This run uses the IHP SG13G2 PDK with a modified .lib file. The gates' delay, capacitance and power values were changed, so the results differ from those of the original IHP SG13G2. The other PDK files (.lef, .gds, wire RC) are unchanged.

File: src/rtl/inst_encoder_writer_if.sv
// Field-input handshake and instruction-memory write bundle for inst_encoder_writer.
interface inst_encoder_writer_if #(
    parameter int DEPTH  = 4,
    parameter int MEM_AW = 10
);
    localparam int CW = $clog2(DEPTH) + 1;

    logic              in_valid;
    logic              in_ready;
    logic              form;
    logic [2:0]        opcode;
    logic [4:0]        reg_addr_0;
    logic [4:0]        reg_addr_1;
    logic [4:0]        reg_addr_2;
    logic [14:0]       addr;
    logic              load_base;
    logic [MEM_AW-1:0] base_addr;
    logic              mem_we;
    logic [MEM_AW-1:0] mem_addr;
    logic [31:0]       mem_wdata;
    logic              mem_ack;
    logic [CW-1:0]     fifo_count;
    logic [15:0]       words_written;
    logic              form_err;

    modport slave (
        input  in_valid, form, opcode, reg_addr_0, reg_addr_1, reg_addr_2, addr,
               load_base, base_addr, mem_ack,
        output in_ready, mem_we, mem_addr, mem_wdata, fifo_count, words_written, form_err
    );

    modport master (
        output in_valid, form, opcode, reg_addr_0, reg_addr_1, reg_addr_2, addr,
               load_base, base_addr, mem_ack,
        input  in_ready, mem_we, mem_addr, mem_wdata, fifo_count, words_written, form_err
    );
endinterface

File: src/rtl/inst_encoder_writer.sv
// Packs instruction fields into 32-bit words, buffers them in a small FIFO and
// streams them into instruction memory at sequential addresses.
module inst_encoder_writer #(
    parameter int                DEPTH     = 4,
    parameter int                MEM_AW    = 10,
    parameter logic [MEM_AW-1:0] BASE_ADDR = '0
) (
    input logic                  clk,
    input logic                  rst_n,
    inst_encoder_writer_if.slave bus
);
    localparam int            PW   = $clog2(DEPTH);
    localparam int            CW   = PW + 1;
    localparam logic [CW-1:0] FULL = CW'(DEPTH);

    typedef enum logic {S_IDLE, S_WRITE} state_t;

    logic [31:0]       r_mem [DEPTH];
    logic [PW-1:0]     r_wrPtr;
    logic [PW-1:0]     r_rdPtr;
    logic [CW-1:0]     r_count;
    logic              r_formErr;
    state_t            r_state;
    logic              r_memWe;
    logic [31:0]       r_memWdata;
    logic [MEM_AW-1:0] r_memAddr;
    logic [15:0]       r_wordsWritten;

    logic              w_push;
    logic              w_pop;
    logic [PW-1:0]     w_rdNext;
    logic [31:0]       w_encoded;

    assign w_push    = bus.in_valid && (r_count < FULL);
    assign w_pop     = (r_state == S_WRITE) && bus.mem_ack;
    assign w_rdNext  = r_rdPtr + PW'(1);
    assign w_encoded = bus.form
        ? {bus.opcode, bus.reg_addr_0, bus.reg_addr_1, 4'b0, bus.addr}
        : {bus.opcode, bus.reg_addr_0, bus.reg_addr_1, bus.reg_addr_2, 14'b0};

    assign bus.in_ready      = (r_count < FULL);
    assign bus.fifo_count    = r_count;
    assign bus.form_err      = r_formErr;
    assign bus.mem_we        = r_memWe;
    assign bus.mem_wdata     = r_memWdata;
    assign bus.mem_addr      = r_memAddr;
    assign bus.words_written = r_wordsWritten;

    // Storage needs no reset: occupancy is tracked by the pointers and count.
    always_ff @(posedge clk) begin
        if (rst_n && w_push) begin
            r_mem[r_wrPtr] <= w_encoded;
        end
    end

    always_ff @(posedge clk) begin
        if (!rst_n) begin
            r_wrPtr   <= '0;
            r_rdPtr   <= '0;
            r_count   <= '0;
            r_formErr <= 1'b0;
        end else begin
            if (w_push) begin
                r_wrPtr <= r_wrPtr + PW'(1);
                if (bus.form && (bus.reg_addr_2 != 5'd0)) begin
                    r_formErr <= 1'b1;
                end
            end
            if (w_pop) begin
                r_rdPtr <= w_rdNext;
            end
            if (w_push && !w_pop) begin
                r_count <= r_count + CW'(1);
            end else if (!w_push && w_pop) begin
                r_count <= r_count - CW'(1);
            end
        end
    end

    // The head stays in the FIFO until acked; a second buffered word lets WRITE chain.
    always_ff @(posedge clk) begin
        if (!rst_n) begin
            r_state        <= S_IDLE;
            r_memWe        <= 1'b0;
            r_memWdata     <= '0;
            r_memAddr      <= BASE_ADDR;
            r_wordsWritten <= '0;
        end else begin
            case (r_state)
                S_IDLE: begin
                    if (bus.load_base) begin
                        r_memAddr <= bus.base_addr;
                    end
                    if (r_count != '0) begin
                        r_memWdata <= r_mem[r_rdPtr];
                        r_memWe    <= 1'b1;
                        r_state    <= S_WRITE;
                    end
                end
                S_WRITE: begin
                    if (bus.mem_ack) begin
                        r_memAddr <= r_memAddr + MEM_AW'(1);
                        if (r_wordsWritten != 16'hFFFF) begin
                            r_wordsWritten <= r_wordsWritten + 16'd1;
                        end
                        if (r_count > CW'(1)) begin
                            r_memWdata <= r_mem[w_rdNext];
                        end else begin
                            r_memWe <= 1'b0;
                            r_state <= S_IDLE;
                        end
                    end
                end
                default: begin
                    r_memWe <= 1'b0;
                    r_state <= S_IDLE;
                end
            endcase
        end
    end
endmodule

File: src/flat_wrapper.sv
// flat-port wrapper written by rule: the top's interface ports become plain ports
module inst_encoder_writer_flat 
#(
    parameter int                DEPTH     = 4,
    parameter int                MEM_AW    = 10,
    parameter logic [MEM_AW-1:0] BASE_ADDR = '0
)
  (clk, rst_n, bus_in_valid, bus_form, bus_opcode, bus_reg_addr_0, bus_reg_addr_1, bus_reg_addr_2, bus_addr, bus_load_base, bus_base_addr, bus_mem_ack, bus_in_ready, bus_mem_we, bus_mem_addr, bus_mem_wdata, bus_fifo_count, bus_words_written, bus_form_err);
  inst_encoder_writer_if #(.DEPTH(DEPTH), .MEM_AW(MEM_AW)) bus_i ();
  input logic clk;
  input logic rst_n;
  input wire logic [$bits(bus_i.in_valid)-1:0] bus_in_valid;
  input wire logic [$bits(bus_i.form)-1:0] bus_form;
  input wire logic [$bits(bus_i.opcode)-1:0] bus_opcode;
  input wire logic [$bits(bus_i.reg_addr_0)-1:0] bus_reg_addr_0;
  input wire logic [$bits(bus_i.reg_addr_1)-1:0] bus_reg_addr_1;
  input wire logic [$bits(bus_i.reg_addr_2)-1:0] bus_reg_addr_2;
  input wire logic [$bits(bus_i.addr)-1:0] bus_addr;
  input wire logic [$bits(bus_i.load_base)-1:0] bus_load_base;
  input wire logic [$bits(bus_i.base_addr)-1:0] bus_base_addr;
  input wire logic [$bits(bus_i.mem_ack)-1:0] bus_mem_ack;
  output wire logic [$bits(bus_i.in_ready)-1:0] bus_in_ready;
  output wire logic [$bits(bus_i.mem_we)-1:0] bus_mem_we;
  output wire logic [$bits(bus_i.mem_addr)-1:0] bus_mem_addr;
  output wire logic [$bits(bus_i.mem_wdata)-1:0] bus_mem_wdata;
  output wire logic [$bits(bus_i.fifo_count)-1:0] bus_fifo_count;
  output wire logic [$bits(bus_i.words_written)-1:0] bus_words_written;
  output wire logic [$bits(bus_i.form_err)-1:0] bus_form_err;
  assign bus_i.in_valid = bus_in_valid;
  assign bus_i.form = bus_form;
  assign bus_i.opcode = bus_opcode;
  assign bus_i.reg_addr_0 = bus_reg_addr_0;
  assign bus_i.reg_addr_1 = bus_reg_addr_1;
  assign bus_i.reg_addr_2 = bus_reg_addr_2;
  assign bus_i.addr = bus_addr;
  assign bus_i.load_base = bus_load_base;
  assign bus_i.base_addr = bus_base_addr;
  assign bus_i.mem_ack = bus_mem_ack;
  assign bus_in_ready = bus_i.in_ready;
  assign bus_mem_we = bus_i.mem_we;
  assign bus_mem_addr = bus_i.mem_addr;
  assign bus_mem_wdata = bus_i.mem_wdata;
  assign bus_fifo_count = bus_i.fifo_count;
  assign bus_words_written = bus_i.words_written;
  assign bus_form_err = bus_i.form_err;
  inst_encoder_writer #(.DEPTH(DEPTH), .MEM_AW(MEM_AW), .BASE_ADDR(BASE_ADDR)) u_core (.clk(clk), .rst_n(rst_n), .bus(bus_i));
endmodule
File: config.mk
export PLATFORM = ihp-sg13g2
export DESIGN_NAME = inst_encoder_writer_flat
export DESIGN_NICKNAME = d
export VERILOG_FILES = /design/src/rtl/inst_encoder_writer_if.sv /design/src/rtl/inst_encoder_writer.sv /design/src/flat_wrapper.sv
export SDC_FILE = /design/constraint.sdc
export NUM_CORES = 1
export LEC_CHECK = 0
export BUFFER_PORTS_ARGS = -buffer_cell sg13g2_buf_2
export CAP_MARGIN = 25
export CORE_MARGIN = 25
export CORE_UTILIZATION = 25
export DETAILED_ROUTE_END_ITERATION = 16
export LIB_FILES = /design/modified/sg13g2_stdcell_typ_1p20V_25C.lib
export PLACE_DENSITY = 0.45
export SETUP_SLACK_MARGIN = 0.1
export SYNTH_ARGS = -nofsm -noshare
export SYNTH_HDL_FRONTEND = slang
export SYNTH_SLANG_ARGS = --single-unit
File: constraint.sdc
create_clock -name clk -period 3.05 [get_ports clk]
set_clock_uncertainty 0.05 [all_clocks]
set_input_delay 0.61 -clock clk [delete_from_list [all_inputs] [get_ports clk]]
set_output_delay 0.61 -clock clk [all_outputs]
set_load 0.02 [all_outputs]
File: ihp-sg13g2_excerpts/config.mk
# From ihp-sg13g2/config.mk (excerpt)
# A value set with ?= is a default, which the design's own settings replace.
export DONT_USE_CELLS += \
sg13g2_lgcp_1 \
sg13g2_sighold \
sg13g2_slgcp_1 \
sg13g2_dfrbp_2
export IO_PLACER_V ?= Metal2
export IO_PLACER_H ?= Metal3
export MIN_ROUTING_LAYER    ?= Metal2
export MAX_ROUTING_LAYER    ?= Metal5
File: ihp-sg13g2_excerpts/tech.lef
# From ihp-sg13g2/lef/sg13g2_tech.lef (excerpt)
LAYER Metal2
  TYPE ROUTING ;
  DIRECTION VERTICAL ;
  PITCH 0.48 ;
  WIDTH 0.20 ;
END Metal2
LAYER Metal3
  TYPE ROUTING ;
  DIRECTION HORIZONTAL ;
  PITCH 0.42 ;
  WIDTH 0.20 ;
END Metal3
LAYER Metal4
  TYPE ROUTING ;
  DIRECTION VERTICAL ;
  PITCH 0.48 ;
  WIDTH 0.20 ;
END Metal4
LAYER Metal5
  TYPE ROUTING ;
  DIRECTION HORIZONTAL ;
  PITCH 0.42 ;
  WIDTH 0.20 ;
END Metal5
# From ihp-sg13g2/lef/sg13g2_stdcell.lef (excerpt)
SITE CoreSite
  CLASS CORE ;
  SIZE 0.48 BY 3.78 ;
END CoreSite
File: ihp-sg13g2_excerpts/setRC.tcl
# From ihp-sg13g2/setRC.tcl (excerpt)
# Resistance in kohm and capacitance in pF, per um of wire. Final timing uses extracted values instead.
set_layer_rc -layer Metal2 -resistance 2.53519E-03 -capacitance 1.69121E-04
set_layer_rc -layer Metal3 -resistance 1.54329E-03 -capacitance 1.82832E-04
set_layer_rc -layer Metal4 -resistance 6.31424E-04 -capacitance 1.66454E-04
set_layer_rc -layer Metal5 -resistance 6.84051E-04 -capacitance 8.57431E-05
set_wire_rc -signal -resistance 2.07259E-03 -capacitance 1.73072E-04
set_wire_rc -clock -resistance 2.48603E-03 -capacitance 1.44812E-04
File: ihp-sg13g2_excerpts/modified/cells.lib
/* Modified .lib (not the original IHP SG13G2 values) */
/* An excerpt, not the whole library; the values are the modified ones that the flow read. It holds,
   for a selection of cell families, the type with the most total area after synthesis (run 1). It
   also covers part of the worst setup path after synthesis (run 1). Some of that path's arcs have
   their delay table, with only the index points near the path's slews and loads. Where several
   tables fit an arc's edges, the slowest sets its delay; tables that set no delay on this path are
   left out. Further tables are examples, with their first few index points only. Other cells,
   attributes and tables are omitted. */
/* /design/modified/sg13g2_stdcell_typ_1p20V_25C.lib (modified) */
library (sg13g2_stdcell_typ_1p20V_25C) {
  delay_model : table_lookup;
  capacitive_load_unit (1,pf);
  leakage_power_unit : "1pW";
  time_unit : "1ns";
  voltage_unit : "1V";
  nom_voltage : 1.2;
  power_lut_template (POWER_7x7ds1) {
    variable_1 : input_transition_time;
    variable_2 : total_output_net_capacitance;
  }
  lu_table_template (TIMING_DELAY_7x7ds1) {
    variable_1 : input_net_transition;
    variable_2 : total_output_net_capacitance;
  }
  power_lut_template (passive_POWER_7x1ds1) {
    variable_1 : input_transition_time;
  }
  cell (sg13g2_a21oi_1) {
    area : 9.072;
    cell_leakage_power : 155.689;
    pin (Y) {
      direction : "output";
      function : "!((A1*A2)+B1)";
      max_capacitance : 0.3;
      timing () {
        related_pin : "A1";
        timing_sense : negative_unate;
        timing_type : combinational;
        cell_rise (TIMING_DELAY_7x7ds1) {
          index_1 ("0.0186, 0.0966, 0.174");
          index_2 ("0.001, 0.0234");
          values ( \
            "0.0572304, 0.218018", \
            "0.0886303, 0.257618", \
            "0.105819, 0.290911" \
          );
        }
      }
      internal_power () {
        related_pin : "B1";
        rise_power (POWER_7x7ds1) {
          index_1 ("0.0186, 0.0966");
          index_2 ("0.001, 0.0234");
          values ( \
            "0.00194021, 0.00232732", \
            "0.00188878, 0.00211201" \
          );
        }
      }
    }
    pin (A1) {
      direction : "input";
      capacitance : 0.00343587;
      rise_capacitance : 0.00340395;
      fall_capacitance : 0.00346779;
    }
    pin (A2) {
      direction : "input";
      capacitance : 0.00347642;
      rise_capacitance : 0.00352923;
      fall_capacitance : 0.0034236;
    }
    pin (B1) {
      direction : "input";
      capacitance : 0.00328125;
      rise_capacitance : 0.00336163;
      fall_capacitance : 0.00320088;
    }
  }
  cell (sg13g2_and2_1) {
    area : 9.072;
    cell_leakage_power : 162.38;
    pin (X) {
      direction : "output";
      function : "(A*B)";
      max_capacitance : 0.3;
      timing () {
        related_pin : "A";
        timing_sense : positive_unate;
        timing_type : combinational;
        cell_rise (TIMING_DELAY_7x7ds1) {
          index_1 ("0.0186, 0.0966");
          index_2 ("0.001, 0.0234");
          values ( \
            "0.0457453, 0.0932066", \
            "0.0679562, 0.116089" \
          );
        }
      }
    }
    pin (A) {
      direction : "input";
      capacitance : 0.00216118;
      rise_capacitance : 0.00216271;
      fall_capacitance : 0.00215963;
    }
    pin (B) {
      direction : "input";
      capacitance : 0.0021557;
      rise_capacitance : 0.00220107;
      fall_capacitance : 0.00211033;
    }
  }
  cell (sg13g2_buf_1) {
    area : 7.2576;
    cell_leakage_power : 115.833;
    pin (X) {
      direction : "output";
      function : "A";
      max_capacitance : 0.3;
    }
    pin (A) {
      direction : "input";
      capacitance : 0.00226339;
      rise_capacitance : 0.00229273;
      fall_capacitance : 0.00223405;
    }
  }
  cell (sg13g2_buf_4) {
    area : 14.5152;
    pin (X) {
      direction : "output";
      function : "A";
      max_capacitance : 1.2;
      timing () {
        related_pin : "A";
        timing_sense : positive_unate;
        timing_type : combinational;
        cell_fall (TIMING_DELAY_7x7ds1) {
          index_1 ("0.0186, 0.0966");
          index_2 ("0.001, 0.0936, 0.156");
          values ( \
            "0.0480823, 0.0975174, 0.124785", \
            "0.0768807, 0.127092, 0.154481" \
          );
        }
      }
    }
    pin (A) {
      direction : "input";
      capacitance : 0.00370215;
      rise_capacitance : 0.0038592;
      fall_capacitance : 0.00354511;
    }
  }
  cell (sg13g2_dfrbpq_1) {
    area : 48.9888;
    cell_leakage_power : 709.617;
    pin (Q) {
      direction : "output";
      function : "IQ";
      max_capacitance : 0.3;
      timing () {
        related_pin : "CLK";
        timing_sense : non_unate;
        timing_type : rising_edge;
        cell_rise (TIMING_DELAY_7x7ds1) {
          index_1 ("0.0186, 0.0966, 0.174");
          index_2 ("0.001, 0.0234");
          values ( \
            "0.201642, 0.285807", \
            "0.250109, 0.335016", \
            "0.283222, 0.367973" \
          );
        }
      }
    }
    pin (CLK) {
      direction : "input";
      capacitance : 0.00265889;
      rise_capacitance : 0.00285058;
      fall_capacitance : 0.00243526;
      internal_power () {
        rise_power (passive_POWER_7x1ds1) {
          index_1 ("0.0186, 0.0966");
          values ( \
            "0.00673855, 0.0065029" \
          );
        }
      }
    }
    pin (D) {
      direction : "input";
      capacitance : 0.00136284;
      rise_capacitance : 0.00135315;
      fall_capacitance : 0.00137253;
    }
    pin (RESET_B) {
      direction : "input";
      capacitance : 0.00488319;
      rise_capacitance : 0.00489273;
      fall_capacitance : 0.00487524;
    }
    ff (IQ,IQN) {
      clear : "RESET_B'";
      clocked_on : "CLK";
      next_state : "D";
    }
  }
  cell (sg13g2_inv_1) {
    area : 5.4432;
    cell_leakage_power : 69.9336;
    pin (Y) {
      direction : "output";
      function : "!(A)";
      max_capacitance : 0.3;
      timing () {
        related_pin : "A";
        timing_sense : negative_unate;
        timing_type : combinational;
        cell_rise (TIMING_DELAY_7x7ds1) {
          index_1 ("0.0186, 0.0966");
          index_2 ("0.001, 0.0234");
          values ( \
            "0.0203591, 0.0840479", \
            "0.0394351, 0.126105" \
          );
        }
      }
    }
    pin (A) {
      direction : "input";
      capacitance : 0.0028101;
      rise_capacitance : 0.00286082;
      fall_capacitance : 0.0027594;
    }
  }
  cell (sg13g2_mux2_1) {
    area : 18.144;
    pin (X) {
      direction : "output";
      function : "(!S*A0)+(S*A1)";
      max_capacitance : 0.3;
      timing () {
        related_pin : "S";
        timing_sense : negative_unate;
        timing_type : combinational;
        when : "(A0 * !A1)";
        cell_fall (TIMING_DELAY_7x7ds1) {
          index_1 ("0.0186, 0.0966, 0.174, 0.3294");
          index_2 ("0.001, 0.0234");
          values ( \
            "0.181575, 0.268136", \
            "0.22531, 0.311776", \
            "0.253178, 0.33949", \
            "0.293154, 0.37959" \
          );
        }
      }
    }
    pin (A0) {
      direction : "input";
      capacitance : 0.00219663;
      rise_capacitance : 0.00223018;
      fall_capacitance : 0.00216308;
    }
    pin (A1) {
      direction : "input";
      capacitance : 0.00227884;
      rise_capacitance : 0.00231225;
      fall_capacitance : 0.00224543;
    }
    pin (S) {
      direction : "input";
      capacitance : 0.00398974;
      rise_capacitance : 0.00402631;
      fall_capacitance : 0.00395318;
    }
  }
  cell (sg13g2_mux4_1) {
    area : 38.1024;
    cell_leakage_power : 683.513;
    pin (X) {
      direction : "output";
      function : "(A0*(!S0*!S1))+(A1*(S0*!S1))+(A2*(!S0*S1))+(A3*(S0*S1))";
      max_capacitance : 0.3;
      internal_power () {
        related_pin : "S1";
        rise_power (POWER_7x7ds1) {
          index_1 ("0.0186, 0.0966");
          index_2 ("0.001, 0.0234, 0.039");
          values ( \
            "0.00453625, 0.00471876, 0.00474664", \
            "0.00471522, 0.00493628, 0.0049508" \
          );
        }
      }
    }
    pin (A0) {
      direction : "input";
      capacitance : 0.0021981;
      rise_capacitance : 0.00223245;
      fall_capacitance : 0.00216375;
    }
    pin (A1) {
      direction : "input";
      capacitance : 0.00218019;
      rise_capacitance : 0.00221243;
      fall_capacitance : 0.00214796;
    }
    pin (A2) {
      direction : "input";
      capacitance : 0.00219703;
      rise_capacitance : 0.00223001;
      fall_capacitance : 0.00216405;
    }
    pin (A3) {
      direction : "input";
      capacitance : 0.00224582;
      rise_capacitance : 0.00227788;
      fall_capacitance : 0.00221375;
    }
    pin (S0) {
      direction : "input";
      capacitance : 0.00651654;
      rise_capacitance : 0.00776622;
      fall_capacitance : 0.00526685;
    }
    pin (S1) {
      direction : "input";
      capacitance : 0.00396426;
      rise_capacitance : 0.00400791;
      fall_capacitance : 0.00392061;
    }
  }
  cell (sg13g2_nand4_1) {
    area : 10.8864;
    cell_leakage_power : 96.1504;
    pin (Y) {
      direction : "output";
      function : "!(A*B*C*D)";
      max_capacitance : 0.3;
      timing () {
        related_pin : "D";
        timing_sense : negative_unate;
        timing_type : combinational;
        cell_fall (TIMING_DELAY_7x7ds1) {
          index_1 ("0.0186, 0.0966");
          index_2 ("0.001, 0.0234");
          values ( \
            "0.109502, 0.344375", \
            "0.143608, 0.38278" \
          );
        }
      }
    }
    pin (A) {
      direction : "input";
      capacitance : 0.00255522;
      rise_capacitance : 0.0025832;
      fall_capacitance : 0.00252723;
    }
    pin (B) {
      direction : "input";
      capacitance : 0.0026792;
      rise_capacitance : 0.00276521;
      fall_capacitance : 0.00259318;
    }
    pin (C) {
      direction : "input";
      capacitance : 0.00269587;
      rise_capacitance : 0.00279319;
      fall_capacitance : 0.00259855;
    }
    pin (D) {
      direction : "input";
      capacitance : 0.00266941;
      rise_capacitance : 0.00277793;
      fall_capacitance : 0.0025609;
    }
  }
  cell (sg13g2_nor2b_1) {
    area : 9.072;
    cell_leakage_power : 186.269;
    pin (Y) {
      direction : "output";
      function : "!(A+!B_N)";
      max_capacitance : 0.3;
    }
    pin (A) {
      direction : "input";
      capacitance : 0.00222184;
      rise_capacitance : 0.00227801;
      fall_capacitance : 0.00216568;
    }
    pin (B_N) {
      direction : "input";
      capacitance : 0.00172211;
      rise_capacitance : 0.00174506;
      fall_capacitance : 0.00169916;
    }
  }
  cell (sg13g2_nor4_1) {
    area : 10.8864;
    pin (Y) {
      direction : "output";
      function : "!(A+B+C+D)";
      max_capacitance : 0.3;
      timing () {
        related_pin : "A";
        timing_sense : negative_unate;
        timing_type : combinational;
        cell_rise (TIMING_DELAY_7x7ds1) {
          index_1 ("0.0186, 0.0966");
          index_2 ("0.001, 0.0234");
          values ( \
            "0.0961721, 0.31756", \
            "0.117164, 0.339199" \
          );
        }
      }
    }
    pin (A) {
      direction : "input";
      capacitance : 0.00226993;
      rise_capacitance : 0.00224382;
      fall_capacitance : 0.00229603;
    }
    pin (B) {
      direction : "input";
      capacitance : 0.00228228;
      rise_capacitance : 0.00227534;
      fall_capacitance : 0.00228921;
    }
    pin (C) {
      direction : "input";
      capacitance : 0.00225897;
      rise_capacitance : 0.00226949;
      fall_capacitance : 0.00224844;
    }
    pin (D) {
      direction : "input";
      capacitance : 0.00215277;
      rise_capacitance : 0.00222259;
      fall_capacitance : 0.00208295;
    }
  }
  cell (sg13g2_o21ai_1) {
    area : 9.072;
    cell_leakage_power : 196.292;
    pin (Y) {
      direction : "output";
      function : "!((A1+A2)*B1)";
      max_capacitance : 0.3;
      timing () {
        related_pin : "A1";
        timing_sense : negative_unate;
        timing_type : combinational;
        cell_rise (TIMING_DELAY_7x7ds1) {
          index_1 ("0.0186, 0.0966");
          index_2 ("0.001, 0.0234");
          values ( \
            "0.0481259, 0.161011", \
            "0.0686508, 0.184343" \
          );
        }
      }
    }
    pin (A1) {
      direction : "input";
      capacitance : 0.00360756;
      rise_capacitance : 0.00370667;
      fall_capacitance : 0.00350844;
    }
    pin (A2) {
      direction : "input";
      capacitance : 0.00357444;
      rise_capacitance : 0.00377447;
      fall_capacitance : 0.00337442;
    }
    pin (B1) {
      direction : "input";
      capacitance : 0.0034343;
      rise_capacitance : 0.00353059;
      fall_capacitance : 0.00333801;
    }
  }
  cell (sg13g2_or2_1) {
    area : 9.072;
    cell_leakage_power : 97.6607;
    pin (X) {
      direction : "output";
      function : "(A+B)";
      max_capacitance : 0.3;
      timing () {
        related_pin : "B";
        timing_sense : positive_unate;
        timing_type : combinational;
        cell_fall (TIMING_DELAY_7x7ds1) {
          index_1 ("0.0966, 0.174");
          index_2 ("0.001, 0.0234");
          values ( \
            "0.15337, 0.238707", \
            "0.182838, 0.270145" \
          );
        }
      }
    }
    pin (A) {
      direction : "input";
      capacitance : 0.00195031;
      rise_capacitance : 0.00194285;
      fall_capacitance : 0.00195777;
    }
    pin (B) {
      direction : "input";
      capacitance : 0.00181472;
      rise_capacitance : 0.00185568;
      fall_capacitance : 0.00177376;
    }
  }
  cell (sg13g2_tiehi) {
    area : 7.2576;
    cell_leakage_power : 78.9699;
    pin (L_HI) {
      direction : "output";
      function : "1";
    }
  }
  cell (sg13g2_xnor2_1) {
    area : 14.5152;
    cell_leakage_power : 206.453;
    pin (Y) {
      direction : "output";
      function : "!(A^B)";
      max_capacitance : 0.3;
      timing () {
        related_pin : "A";
        timing_sense : non_unate;
        timing_type : combinational;
        cell_rise (TIMING_DELAY_7x7ds1) {
          index_1 ("0.0186, 0.0966");
          index_2 ("0.001, 0.0234");
          values ( \
            "0.0549401, 0.188279", \
            "0.0827572, 0.220769" \
          );
        }
      }
    }
    pin (A) {
      direction : "input";
      capacitance : 0.004385;
      rise_capacitance : 0.00441088;
      fall_capacitance : 0.00435911;
    }
    pin (B) {
      direction : "input";
      capacitance : 0.00396888;
      rise_capacitance : 0.0039855;
      fall_capacitance : 0.00395227;
    }
  }
}
(results with the modified .lib)
After elaboration in Yosys (flattened, before gate mapping)
Memories as Yosys holds them, arrays and structs flattened. A register that Yosys moved wholly into a read port is not among the register bits.
Index checks and enable logic that the tools add are counted.
W data, S select, Z words.
{"block": "totals", "reg_bits": 68, "mem_bits_rw": 128, "in_bits": 49, "elab_cells": 63, "mem_count": 1}
{"block": "classes", "n_addsub": 6, "order_cmp": 2, "eq_ne": 6, "muxes": 22, "bitwise_logic": 1, "reduce_logical": 16}
{"name": "u_core.r_mem", "depth": 4, "word_bits": 32, "rd": 2, "rd_ports_with_merged_regs": 1, "wr": 1, "line": "inst_encoder_writer.sv:18", "text": "logic [31:0] r_mem [DEPTH];"}
{"cell": "$mux W32", "count": 3}
{"cell": "$pmux W32 S2", "count": 1}
{"cell": "$mux W10", "count": 2}
{"cell": "$pmux W10 S2", "count": 1}
{"cell": "$mux W19", "count": 1}
{"cell": "$add A16 B1 Y16 const B", "count": 1}
{"cell": "$ne A16 B16 Y1 const B", "count": 1}
{"cell": "$add A10 B1 Y10 const B", "count": 1}
{"cell": "$reduce_and A3 Y1", "count": 3}
{"cell": "$mux W1", "count": 8}
{"cell": "$ne A2 B2 Y1 const B", "count": 4}
{"cell": "$logic_and A1 B1 Y1", "count": 6}
{"cell": "$mux W3", "count": 2}
{"cell": "$reduce_bool A5 Y1", "count": 1}
{"cell": "$add A2 B1 Y2 const B", "count": 2}
{"cell": "$mux W2", "count": 2}
{"cell": "$pmux W1 S2", "count": 2}
{"cell": "$reduce_and A2 Y1", "count": 2}
{"cell": "$add A3 B1 Y3 const B", "count": 1}
{"cell": "$gt A3 B1 Y1 const B", "count": 1}
{"cell": "$lt A3 B3 Y1 const B", "count": 1}
{"cell": "$reduce_bool A3 Y1", "count": 1}
{"cell": "$sub A3 B1 Y3 const B", "count": 1}
{"cell": "$logic_not A1 Y1", "count": 2}
{"cell": "3 further kinds", "count": 3}

Logic depth before layout (Yosys ltp)
Gate-level depths: netlist (run 1).
{"block": "logic_depth", "depth_word": 6, "mapped_depth": 8, "depth_no_buf": 4}

Worst setup path before layout (run 1)
Ideal clock, no wire load.
{"block": "synth_timing", "path_kind": "in2reg", "startpoint": "input bus_mem_ack", "endpoint": "register u_core.r_wordsWritten[12], in the netlist u_core.bus.words_written[12]", "setup_time_ns": 0.161, "t_arrival_ns": 1.381, "required_ns": 2.839, "path_slack_ns": 1.458, "path_stages": 5, "n_path_buf": 1, "path_cell_list": "nand4_1 > or2_1 > buf_4 > nor4_1 > mux2_1"}
{"block": "synth_via", "elab_chain_len": 1}
{"element": "start: declaration", "line": "flat_wrapper.sv:21", "text": "input wire logic [$bits(bus_i.mem_ack)-1:0] bus_mem_ack;"}
{"element": "$reduce_and A3 Y1 (no source line)"}
{"element": "end signal: assignment", "line": "inst_encoder_writer.sv:104", "text": "r_wordsWritten <= r_wordsWritten + 16'd1;"}
{"element": "end: declaration", "line": "inst_encoder_writer.sv:27", "text": "logic [15:0] r_wordsWritten;"}
Every way passes these cells.
A chain may end at the register's enable or synchronous reset.

Worst setup path after layout (run 1)
{"block": "layout_timing", "startpoint": "input rst_n", "endpoint": "memory u_core.r_mem[2][2]"}
{"block": "layout_via", "elab_chain_len": 3}
{"element": "start: declaration", "line": "flat_wrapper.sv:11", "text": "input logic rst_n;"}
{"element": "$logic_and A1 B1 Y1", "line": "inst_encoder_writer.sv:51", "text": "if (rst_n && w_push) begin"}
{"element": "$mux W1", "line": "inst_encoder_writer.sv:51"}
{"element": "$mux W1 (implied by the code)", "line": "inst_encoder_writer.sv:52", "text": "r_mem[r_wrPtr] <= w_encoded;"}
{"element": "end: declaration", "line": "inst_encoder_writer.sv:18"}
Every way passes these cells.

The excerpt's cells in the synthesized netlist (run 1)
{"cell": "dfrbpq_1", "count": 198, "area_um2": 9699.8}
{"cell": "mux4_1", "count": 64, "area_um2": 2438.6}
{"cell": "mux2_1", "count": 134, "area_um2": 2431.3}
{"cell": "a21oi_1", "count": 90, "area_um2": 816.5}
{"cell": "buf_1", "count": 68, "area_um2": 493.5}
{"cell": "o21ai_1", "count": 46, "area_um2": 417.3}
{"cell": "nor2b_1", "count": 41, "area_um2": 372.0}
{"cell": "and2_1", "count": 25, "area_um2": 226.8}
{"cell": "nand4_1", "count": 10, "area_um2": 108.9}
{"cell": "nor4_1", "count": 10, "area_um2": 108.9}
{"cell": "xnor2_1", "count": 5, "area_um2": 72.6}
{"cell": "inv_1", "count": 10, "area_um2": 54.4}
{"cell": "or2_1", "count": 3, "area_um2": 27.2}
{"cell": "buf_4", "count": 1, "area_um2": 14.5}
{"cell": "tiehi", "count": 1, "area_um2": 7.3}
{"cell": "types not in the excerpt (18)", "count": 103, "area_um2": 997.9}
{"cell": "total", "count": 809, "area_um2": 18287.3}

Cell delays on the worst setup path before layout (run 1)
Ideal clock, no wire load.
{"block": "synth_launch", "path_kind": "in2reg", "port_arrival_ns": 0.6100}
{"cell": "nand4_1", "arc": "D to Y", "edge_in_out": "rise to fall", "in_slew_ns": 0.0000, "fanout": 3, "load_pF": 0.0062, "cell_delay_ns": 0.1559}
{"cell": "or2_1", "arc": "B to X", "edge_in_out": "fall to fall", "in_slew_ns": 0.1670, "fanout": 1, "load_pF": 0.0036, "cell_delay_ns": 0.1901}
{"cell": "buf_4", "arc": "A to X", "edge_in_out": "fall to fall", "in_slew_ns": 0.0439, "fanout": 4, "load_pF": 0.0101, "cell_delay_ns": 0.0623}
{"cell": "nor4_1", "arc": "A to Y", "edge_in_out": "fall to rise", "in_slew_ns": 0.0184, "fanout": 1, "load_pF": 0.0040, "cell_delay_ns": 0.1260}
{"cell": "mux2_1", "arc": "S to X", "edge_in_out": "rise to fall", "in_slew_ns": 0.1233, "fanout": 1, "load_pF": 0.0014, "cell_delay_ns": 0.2364}
{"block": "synth_capture", "t_arrival_ns": 1.3807, "required_ns": 2.8385, "path_slack_ns": 1.4578}

(results with the modified .lib)
==> flow_summary.toml, run 1 <==
[detailed_routing]
detail_route.wirelength_um = 38800
ant_nets = 0
route.detailed.wl_per_inst_um = 33.2
wl_metal2_um = 20600
vias_per_cell = 5.77
num_vias = 6746
first_pass_iters = 6
dr_wl_metal3_um = 17900
drt_iter0_drc = 279
dr_wl_metal4_um = 265
drc = 0

[grt]
grt_usage_pct = 4.95
antenna_found_initial = 0
grt_pass1_vias = 7423
grt_pass1_wl_um = 57100
gr-total-overflow = 0
grt_max_degree = 17

[clocking]
cts_setup_buffers = 0
cts-resized-gates = 0
clkTransAtPathRegs_ps = 20
postCtsHoldBufs = 0
insertion_delay_ps = 280
root_buffer = "buf_8"
clockBufferDepth = 3
cts_tree = "built"
htreeDepth = 5
numClockSinks = 198
numCtsBuffers = 49

[min_path]
min_path_cells = 2
min-delay-start = "u_core.bus.form_err"
min_to = "u_core.bus.form_err"
hp-class = "reg -> reg"

[power]
ir_drop_uv = 3070
p_per_area_nw_per_um2 = 295
cellLeakagePower_nw = 4410

[job]
maxCapViolCount = 0

[critical_path]
crit_family = "simple AND/OR/NAND/NOR gates"
crit_chain = "buf_2, nand2_1, nor4_1, buf_1, mux2_1"
regToRegEndpoint = "u_core.bus.mem_wdata[1]"
r2r_slack_ps = 1160
critPathMaxStageDelay_ps = 690
path_max_fanout = 7
slowest_stage = "nor4_1"
critPathLaunch = "rst_n"
path_depth = 5
worstPathArrival_ps = 1970
start_kind = "input pin"
worstPathBufferInverterCount = 2
setup.worst_path.end_class = "flop"
reg2regPathDepth = 6
worstPathRequired_ps = 3120
crit_type = "in -> reg"

[yosys]
synth-seq-cells = 198
synth.top_cell.area_share_pct = 53.0
synthDistinctLibCells = 33
synth_warnings = 1
synth_area_leaders = "dfrbpq_1, mux4_1, mux2_1"
avgSynthCellArea_um2 = 22.6
synth-seq-area-share_pct = 53.0
syn_inst = 809
netlist_area_um2 = 18300
yosys.area.top_type = "dfrbpq_1"

[floorplan]
core-area_um2 = 72400
start_util_pct = 25.3
fp.dieW_um = 320
num_rows = 71
fp.dieH_um = 320
die_area_um2 = 103000
ios = 113
tap_cells = 0

[sta]
fin_crit_ps = 1900
max_slew_margin_pct = 64.2
timing.final.setup_violations = 0
fmax_mhz = 525
drv_fanout = 1
tightest_slew_ps = 898
rsz0062_at_grt = "false"
finalCritPeriodShare_pct = 62.5
tns_ps = 0
hold_viol = 0
fin_ws_ps = 1150
slew_violations = 0

[placement]
pre_cts_ws_ps = 755
finalWeightedCongestion = 0.505
dp_hpwl_um = 29900
dpl-instance-area_um2 = 20600
place.port_buffers = 112

[cells_and_area]
fin_area_um2 = 22200
fillerInstances = 4720
drive_gt1_share_pct = 14.4
fin_util_pct = 30.6
syn_to_final_growth_pct = 21.2
n_antenna_cell = 0
nNetsFinal = 1214

[outcome]
status = "complete, but fails checks"
violations = "max-fanout violations"
[routing by layer]
layer	track usage (%)	share of wire [%]
Metal2	11.5	53
Metal3	8.56	46
Metal4	0	0.68
Metal5	0	0
[state kept, by name (all words and copies together) (netlist names), named ones only]
register	count
u_core.r_mem	128
u_core.bus.mem_wdata	32
u_core.bus.words_written	16
u_core.bus.mem_addr	10
u_core.bus.fifo_count	3
u_core.r_rdPtr	2
u_core.r_wrPtr	2
u_core.bus.form_err	1
u_core.bus.mem_we	1
u_core.r_state	1
[power breakdown]
group | internal, mW | switching (mW) | total [mW]
clock | 0.858 | 0.813 | 1.68
sequential | 2.86 | 0.370 | 3.23
combinational | 0.702 | 0.938 | 1.64
[cell usage in the layout (no fill, tap or decap), types with 6 or more instances in the layout]
cell | synthesis | routed
nand2_1 | 11 | 11
nor3_1 | 16 | 16
nor4_1 | 10 | 10
nor2_1 | 28 | 28
buf_2 | 14 | 117
and2_1 | 25 | 25
a21oi_1 | 90 | 90
nand3_1 | 6 | 6
mux4_1 | 64 | 64
nand2b_1 | 6 | 6
nand4_1 | 10 | 10
inv_1 | 10 | 16
buf_16 | 1 | 16
dfrbpq_1 | 198 | 198
buf_1 | 68 | 76
mux2_1 | 134 | 134
buf_8 | 1 | 33
tiehi | 1 | 198
nor2b_1 | 41 | 41
o21ai_1 | 46 | 46
[worst reg2reg max path, delay by kind of cell (launching register included)]
family,cells,stage delay [ps]
simple gates,1,70
flops,1,490
mux,1,350
buf+inv,2,500
compound gates,2,260
[Yosys cell counts]
| master | instances |
|---|---|
| nand2_1 | 11 |
| buf_16 | 1 |
| mux2_1 | 134 |
| and3_1 | 5 |
| mux4_1 | 64 |
| buf_4 | 1 |
| or2_1 | 3 |
| xor2_1 | 1 |
| nor3_1 | 16 |
| buf_1 | 68 |
| buf_2 | 14 |
| dfrbpq_1 | 198 |
| nor2_1 | 28 |
| inv_1 | 10 |
| a21oi_1 | 90 |
| nor2_2 | 1 |
| nand3b_1 | 1 |
| nor2b_1 | 41 |
| nor4_1 | 10 |
| nand2b_1 | 6 |
| xnor2_1 | 5 |
| tiehi | 1 |
| or3_1 | 1 |
| buf_8 | 1 |
| a22oi_1 | 1 |
| a21o_1 | 1 |
| a221oi_1 | 4 |
| and4_1 | 4 |
| o21ai_1 | 46 |
| nand4_1 | 10 |
| nand2_2 | 1 |
| and2_1 | 25 |
| nand3_1 | 6 |
[cell families (layout without fill, tap and decap cells)]
family / Yosys count / after routing / share of synthesized area, %
AO/OA/AOI/OAI: 142 / 142 / 7.19
other: 1 / 198 / 0.0397
flip-flops: 198 / 198 / 53.0
XOR/XNOR: 6 / 6 / 0.476
AND/OR/NAND/NOR: 169 / 169 / 8.47
buffers and inverters: 95 / 258 / 4.15
multiplexers: 198 / 198 / 26.6
[final cells by class]
cell class                      instances  area [um2]  area share (%)
Multi-Input combinational cell        515        7820            35.3
Clock buffer                           49        1500            6.79
Clock inverter                          6        32.7           0.147
Inverter                               10        54.4           0.246
Tie cell                              198        1440            6.48
Sequential cell                       198        9700            43.8
Timing Repair Buffer                  193        1610            7.28
[worst max path at each step]
stage                                   end  slack [ps]
2_1_floorplan  u_core.bus.words_written[12]        1460
3_3_place_gp            u_core.r_mem[2][11]         690
3_5_place_dp            u_core.r_mem[2][11]         760
4_1_cts                 u_core.r_mem[2][16]        1070
5_1_grt                 u_core.r_mem[2][16]        1000
6_report                 u_core.r_mem[2][2]        1150
[through the flow]
stage                     total power, mW  std cells  hold WS (ps)
after floorplan                      4.30       1006           280
after global placement               4.91       1114           307
after detailed placement             4.93       1114           310
after CTS                            6.65       1169           320
after global routing                 7.02       1169           334
final                                6.54       1169           316
Note: power is estimated with default switching activity, not from simulation.
==> run 2, diff against run 1 <==
- clock period: 3.05 -> 1.8 ns (I/O delays scaled with it)
(results with the modified .lib)
==> run 2 against run 1 <==
  * The flow still finishes with violations (max-fanout violations)
  * Worst hold slack lost 120 ps
  * Design area up 0.84%
  * Highest routed layer unchanged
  * Clock-buffer cell count unchanged
  * Non-clock buffer count rose by 14
  * Sequential cell count did not move
  * Setup slack worse by 860 ps
  * Wire length up 1.6%
  * Cell count is 1.2% higher
  * Global-route usage increased by 0.11 points
  * Critical path depth shrank 1
  * First-iteration DRC count is 7.5% lower
  * Largest power group unchanged
  * Sequential power rose by 69%
==> flow_summary.toml, run 2 (synthesis results as in run 1) <==
[floorplan]
ios = 113
core-area_um2 = 72400
start_util_pct = 25.3
num_rows = 71
fp.dieW_um = 320
fp.dieH_um = 320
tap_cells = 0
die_area_um2 = 103000

[critical_path]
r2r_start = "u_core.bus.words_written[2]"
worstPathRequired_ps = 1880
endpoint = "u_core.bus.words_written[11]"
crit_type = "reg -> reg"
path_max_fanout = 6
critPathMaxStageDelay_ps = 330
regToRegEndpoint = "u_core.bus.words_written[11]"
critPathLaunch = "u_core.bus.words_written[2]"
slowest_stage = "nand4_1"
crit_chain = "nand4_1, or2_1, nor4_1, mux2_1"
worstPathArrival_ps = 1590
reg2regPathDepth = 4
r2r_slack_ps = 280
start_kind = "flop"
setup.worst_path.end_class = "flop"

[clocking]
cts_tree = "built"
cts-resized-gates = 0
insertion_delay_ps = 290
cts_setup_buffers = 0
numCtsBuffers = 49
clockBufferDepth = 3
numClockSinks = 198
htreeDepth = 5
postCtsHoldBufs = 0
root_buffer = "buf_8"
clkTransAtPathRegs_ps = 20

[power]
cellLeakagePower_nw = 4390
power.total_mw = 11.2
p_per_area_nw_per_um2 = 499
ir_drop_uv = 7630

[cells_and_area]
regMostFlops = "u_core.r_mem"
nNetsFinal = 1228
syn_to_final_growth_pct = 22.2
n_antenna_cell = 0
final_cell_mix = "dfrbpq_1, tiehi, mux2_1, buf_2, a21oi_1"
layout.cells.non_filler = 1183
fin_util_pct = 30.9
fin_area_um2 = 22300
largest_reg_flops = 128
drive_gt1_share_pct = 16.1

[sta]
rsz0062_at_grt = "false"
finalCritPeriodShare_pct = 84.2
tightest_slew_ps = 315
fmax_mhz = 660
slew_violations = 0
fin_hold_ws_ps = 198
max_slew_margin_pct = 87.4
fin_crit_ps = 1520
tns_ps = 0
drv_fanout = 1
fin_ws_ps = 284
timing.final.setup_violations = 0
hold_viol = 0

[placement]
dp_cells = 1128
pre_cts_ws_ps = 214
place.port_buffers = 112
dp_hpwl_um = 29800
dpl-instance-area_um2 = 20800
finalWeightedCongestion = 0.504

[grt]
grt_max_degree = 17
antenna_found_initial = 0
gr-total-overflow = 0
grt_pass1_wl_um = 58200
grt_pass1_vias = 7445
grt_usage_pct = 5.06

[min_path]
hp-class = "in -> reg"

[detailed_routing]
dr_wl_metal4_um = 89
drt_iter0_drc = 258
drc = 0
detail_route.wirelength_um = 39400
vias_per_cell = 5.79
route.detailed.wl_per_inst_um = 33.3
ant_nets = 0
dr_wl_metal3_um = 19000
first_pass_iters = 4
wl_metal2_um = 20300
num_vias = 6854

[outcome]
status = "complete, but fails checks"
violations = "max-fanout violations"

[job]
maxCapViolCount = 0
-- run 2: critical path, delay by kind of cell, from the launching register on --
kind             cells  cell delay (ps)
DFF                  1              310
muxes                1              250
and+or+nand+nor      3              750
-- run 2: power by group --
part | internal, mW | total [mW] | switching (mW)
clock network | 1.46 | 2.87 | 1.41
registers | 4.84 | 5.45 | 0.609
logic | 1.22 | 2.84 | 1.62
-- run 2: per-layer routing --
| layer | GRT usage, % | share of wire [%] |
|---|---|---|
| Metal2 | 11.6 | 52 |
| Metal3 | 8.86 | 48 |
| Metal4 | 0 | 0.23 |
| Metal5 | 0 | 0 |
-- run 2: layout make-up --
| class | instances | area [um2] |
|---|---|---|
| fillers | 4720 | 50000 |
| flip-flops and latches | 198 | 9700 |
| multi-input cells | 515 | 7820 |
| repair buffers | 207 | 1800 |
| clock buffers | 49 | 1500 |
| tie cells | 198 | 1440 |
| inverters | 10 | 54.4 |
| clock inverters | 6 | 32.7 |
-- run 2: worst min-delay path by stage --
| stage | from | end | cells after the start |
|---|---|---|---|
| finish | bus_base_addr[1] | u_core.bus.mem_addr[1] | 3 |
| floorplan | u_core.r_mem[3][14] | u_core.r_mem[3][14] | 2 |
| global route | bus_base_addr[1] | u_core.bus.mem_addr[1] | 3 |
| CTS | bus_base_addr[1] | u_core.bus.mem_addr[1] | 3 |
| global placement | u_core.r_mem[3][14] | u_core.r_mem[3][14] | 2 |
| detailed placement | u_core.bus.form_err | u_core.bus.form_err | 2 |
==> run 3, diff against run 2 <==
- ABC_AREA: unset -> 1
- PLACE_DENSITY: 0.45 -> 0.44
- clock period: 1.8 -> 1.6 ns (I/O delays scaled with it)
(results with the modified .lib)
==> run 3 against run 2 <==
  * The flow still finishes with violations (max-fanout violations)
  * Clock-buffer cell count grew 1
  * Sequential cell count is the same
  * Sequential share of layout area fell by 2.7 points
  * Worst hold slack got worse by 34 ps
  * Design area up 6.9%
  * Synthesized cell count grew 60%
  * Non-clock buffer count increased by 83
  * Sequential power grew 4.2%
  * Register-to-register slack got worse by 170 ps
  * Total power is 2.7% higher
  * Via count up 37%
  * Critical path type unchanged
  * Critical endpoint is now u_core.bus.words_written[10]
==> flow_summary.toml, run 3 <==
[power]
p_sw_share_pct = 34.5
cellLeakagePower_nw = 4460
p_per_area_nw_per_um2 = 480
clkPwrFrac_pct = 28.0
power.total_mw = 11.5
power.internal_mw = 7.50
seqPwrFrac_pct = 49.5
p_sw_mw = 3.96
ir_drop_uv = 9580
combPwrFrac_pct = 22.5

[yosys]
yosys.area.top_type = "dfrbpq_1"
synth_warnings = 1
syn_inst = 1291
synth-seq-cells = 198
netlist_area_um2 = 19200
synth_area_leaders = "dfrbpq_1, o21ai_1, a21oi_1"
synthDistinctLibCells = 28
avgSynthCellArea_um2 = 14.9
yosysMostFrequentCell = "o21ai_1"
synth-seq-area-share_pct = 50.6
synth.top_cell.area_share_pct = 50.6
synth_ff_type = "dfrbpq_1"
synth_commonest_cells = "o21ai_1, dfrbpq_1, a21oi_1, inv_1, nor2_1"

[sta]
fin_crit_ps = 1480
fmax_mhz = 674
slew_violations = 0
tightest_slew_ps = 224
drv_fanout = 1
timing.final.setup_violations = 0
rsz0062_at_grt = "true"
finalCritPeriodShare_pct = 92.7
tns_ps = 0
hold_viol = 0
max_slew_margin_pct = 91.1

[detailed_routing]
first_pass_iters = 4
vias_per_cell = 5.44
dr_wl_metal3_um = 22100
dr_wl_metal4_um = 595
detail_route.wirelength_um = 44900
wl_metal2_um = 22200
drt_iter0_drc = 370
num_vias = 9385
route.detailed.wl_per_inst_um = 26.0
ant_nets = 0
drc = 0

[critical_path]
setup.worst_path.end_class = "flop"
worstPathArrival_ps = 1570
path_max_fanout = 4
slowest_stage = "dfrbpq_2"
path_common_cell = "nor4_2"
crit_chain = "nand2_2, nor4_2, inv_2, nor4_2, buf_2, nand2_2, nor4_2, nand2_2, nor4_2, buf_2, nor3_1, nor2_1, nor2b_1"
worstPathRequired_ps = 1690
critPathMaxStageDelay_ps = 250
start_kind = "flop"
crit_type = "reg -> reg"

[clocking]
insertion_delay_ps = 290
postCtsHoldBufs = 0
root_buffer = "buf_8"
htreeDepth = 5
numCtsBuffers = 49
clockBufferDepth = 3
clkTransAtPathRegs_ps = 20
cts_tree = "built"
numClockSinks = 198

[floorplan]
start_util_pct = 25.5
die_area_um2 = 107000
tap_cells = 0
fp.dieH_um = 327
core-area_um2 = 75200
ios = 113
fp.dieW_um = 327
num_rows = 72

[placement]
dp_hpwl_um = 35300
place.port_buffers = 112
finalWeightedCongestion = 0.502

[cells_and_area]
drive_gt1_share_pct = 15.4
syn_to_final_growth_pct = 24.5
nNetsFinal = 1768
final_cell_mix = "o21ai_1, tiehi, dfrbpq_1, a21oi_1, inv_1"
final_common_cell = "o21ai_1"
largest_reg_flops = 128
regMostFlops = "u_core.r_mem"
n_antenna_cell = 0
fillerInstances = 5114

[grt]
grt_pass1_wl_um = 68400
grt_pass1_vias = 9811
antenna_found_initial = 0
grt_max_degree = 17
gr-total-overflow = 0
grt_usage_pct = 5.54

[outcome]
status = "complete, but fails checks"
violations = "max-fanout violations"

[job]
maxCapViolCount = 0

[min_path]
hp-class = "in -> reg"
## run 3: cell types whose count changed after synthesis, moves of 37 or more
cell	before	now
a21oi_1	90	175
a22oi_1	1	38
inv_1	10	168
mux2_1	134	17
mux4_1	64	0
nand2_1	11	83
nor2_1	28	131
o21ai_1	46	216
## run 3: timing repair
item / 4_1_cts / 5_1_grt
setup buffers: 4 / 18
gates resized for setup: 5 / 31
pin swaps: 0 / 4
setup endpoints to repair: 13 / 34
## run 3: layout make-up
cell class	instances	area, um2	share of cell area (%)
Multi-Input combinational cell	812	7770	32.5
Timing Repair Buffer	290	2480	10.4
Tie cell	198	1440	6.02
Clock inverter	6	32.7	0.137
Inverter	170	934	3.91
Sequential cell	198	9710	40.7
Clock buffer	50	1510	6.33
## run 3: path summary, 6_finish.rpt
path	startpoint	end	slack, ps	cells past startpoint
worst max-delay path	u_core.bus.words_written[1]	u_core.bus.words_written[10]	120	13
worst min-delay path	bus_reg_addr_1[4]	u_core.r_mem[0][23]	160	3
worst max register to register	u_core.bus.words_written[1]	u_core.bus.words_written[10]	120	13
worst min register to register	u_core.r_mem[0][5]	u_core.r_mem[0][5]	310	2
## run 3: cells by family after synthesis
logic type	after synthesis	share of synthesized area, %
flip-flops	198	50.6
other	1	0.0378
AO/OA/AOI/OAI	460	23.0
multiplexers	17	1.61
buffers and inverters	280	9.37
XOR/XNOR	19	1.44
AND/OR/NAND/NOR	316	14.0
## run 3: through the flow
step	hold WS (ps)	area, um2	setup WS [ps]	utilization, %	cells
after floorplan	280	20600	109	-	1488
after global placement	293	22000	85.5	29.3	1646
after detailed placement	304	22000	67.8	29.3	1646
after CTS	145	23600	111	31.4	1706
after global routing	152	23900	-10.7	31.7	1724
final	163	23900	117	31.7	1724
## run 3: critical path, delay by kind of cell (launching register included)
family        cells  cell delay, ps
flops             1             250
buf+inv           3             230
simple gates     10             810
## run 3: routing by layer
metal | up-vias | track usage, % | share of wire (%)
Metal3 | 112 | 10.0 | 49
Metal5 | - | 0 | 0
Metal1 | 5140 | - | -
Metal2 | 4133 | 12.2 | 49
Metal4 | 0 | 0.0907 | 1.3
## run 3: power by group through the flow
stage	Clock [mW]	Combinational, mW	Sequential (mW)
final	3.21	2.58	5.68
after floorplan	0	1.60	5.66
after detailed placement	0	2.59	5.71
after global placement	0	2.56	5.70
after global routing	3.52	3.03	5.81
after CTS	3.30	2.61	5.70
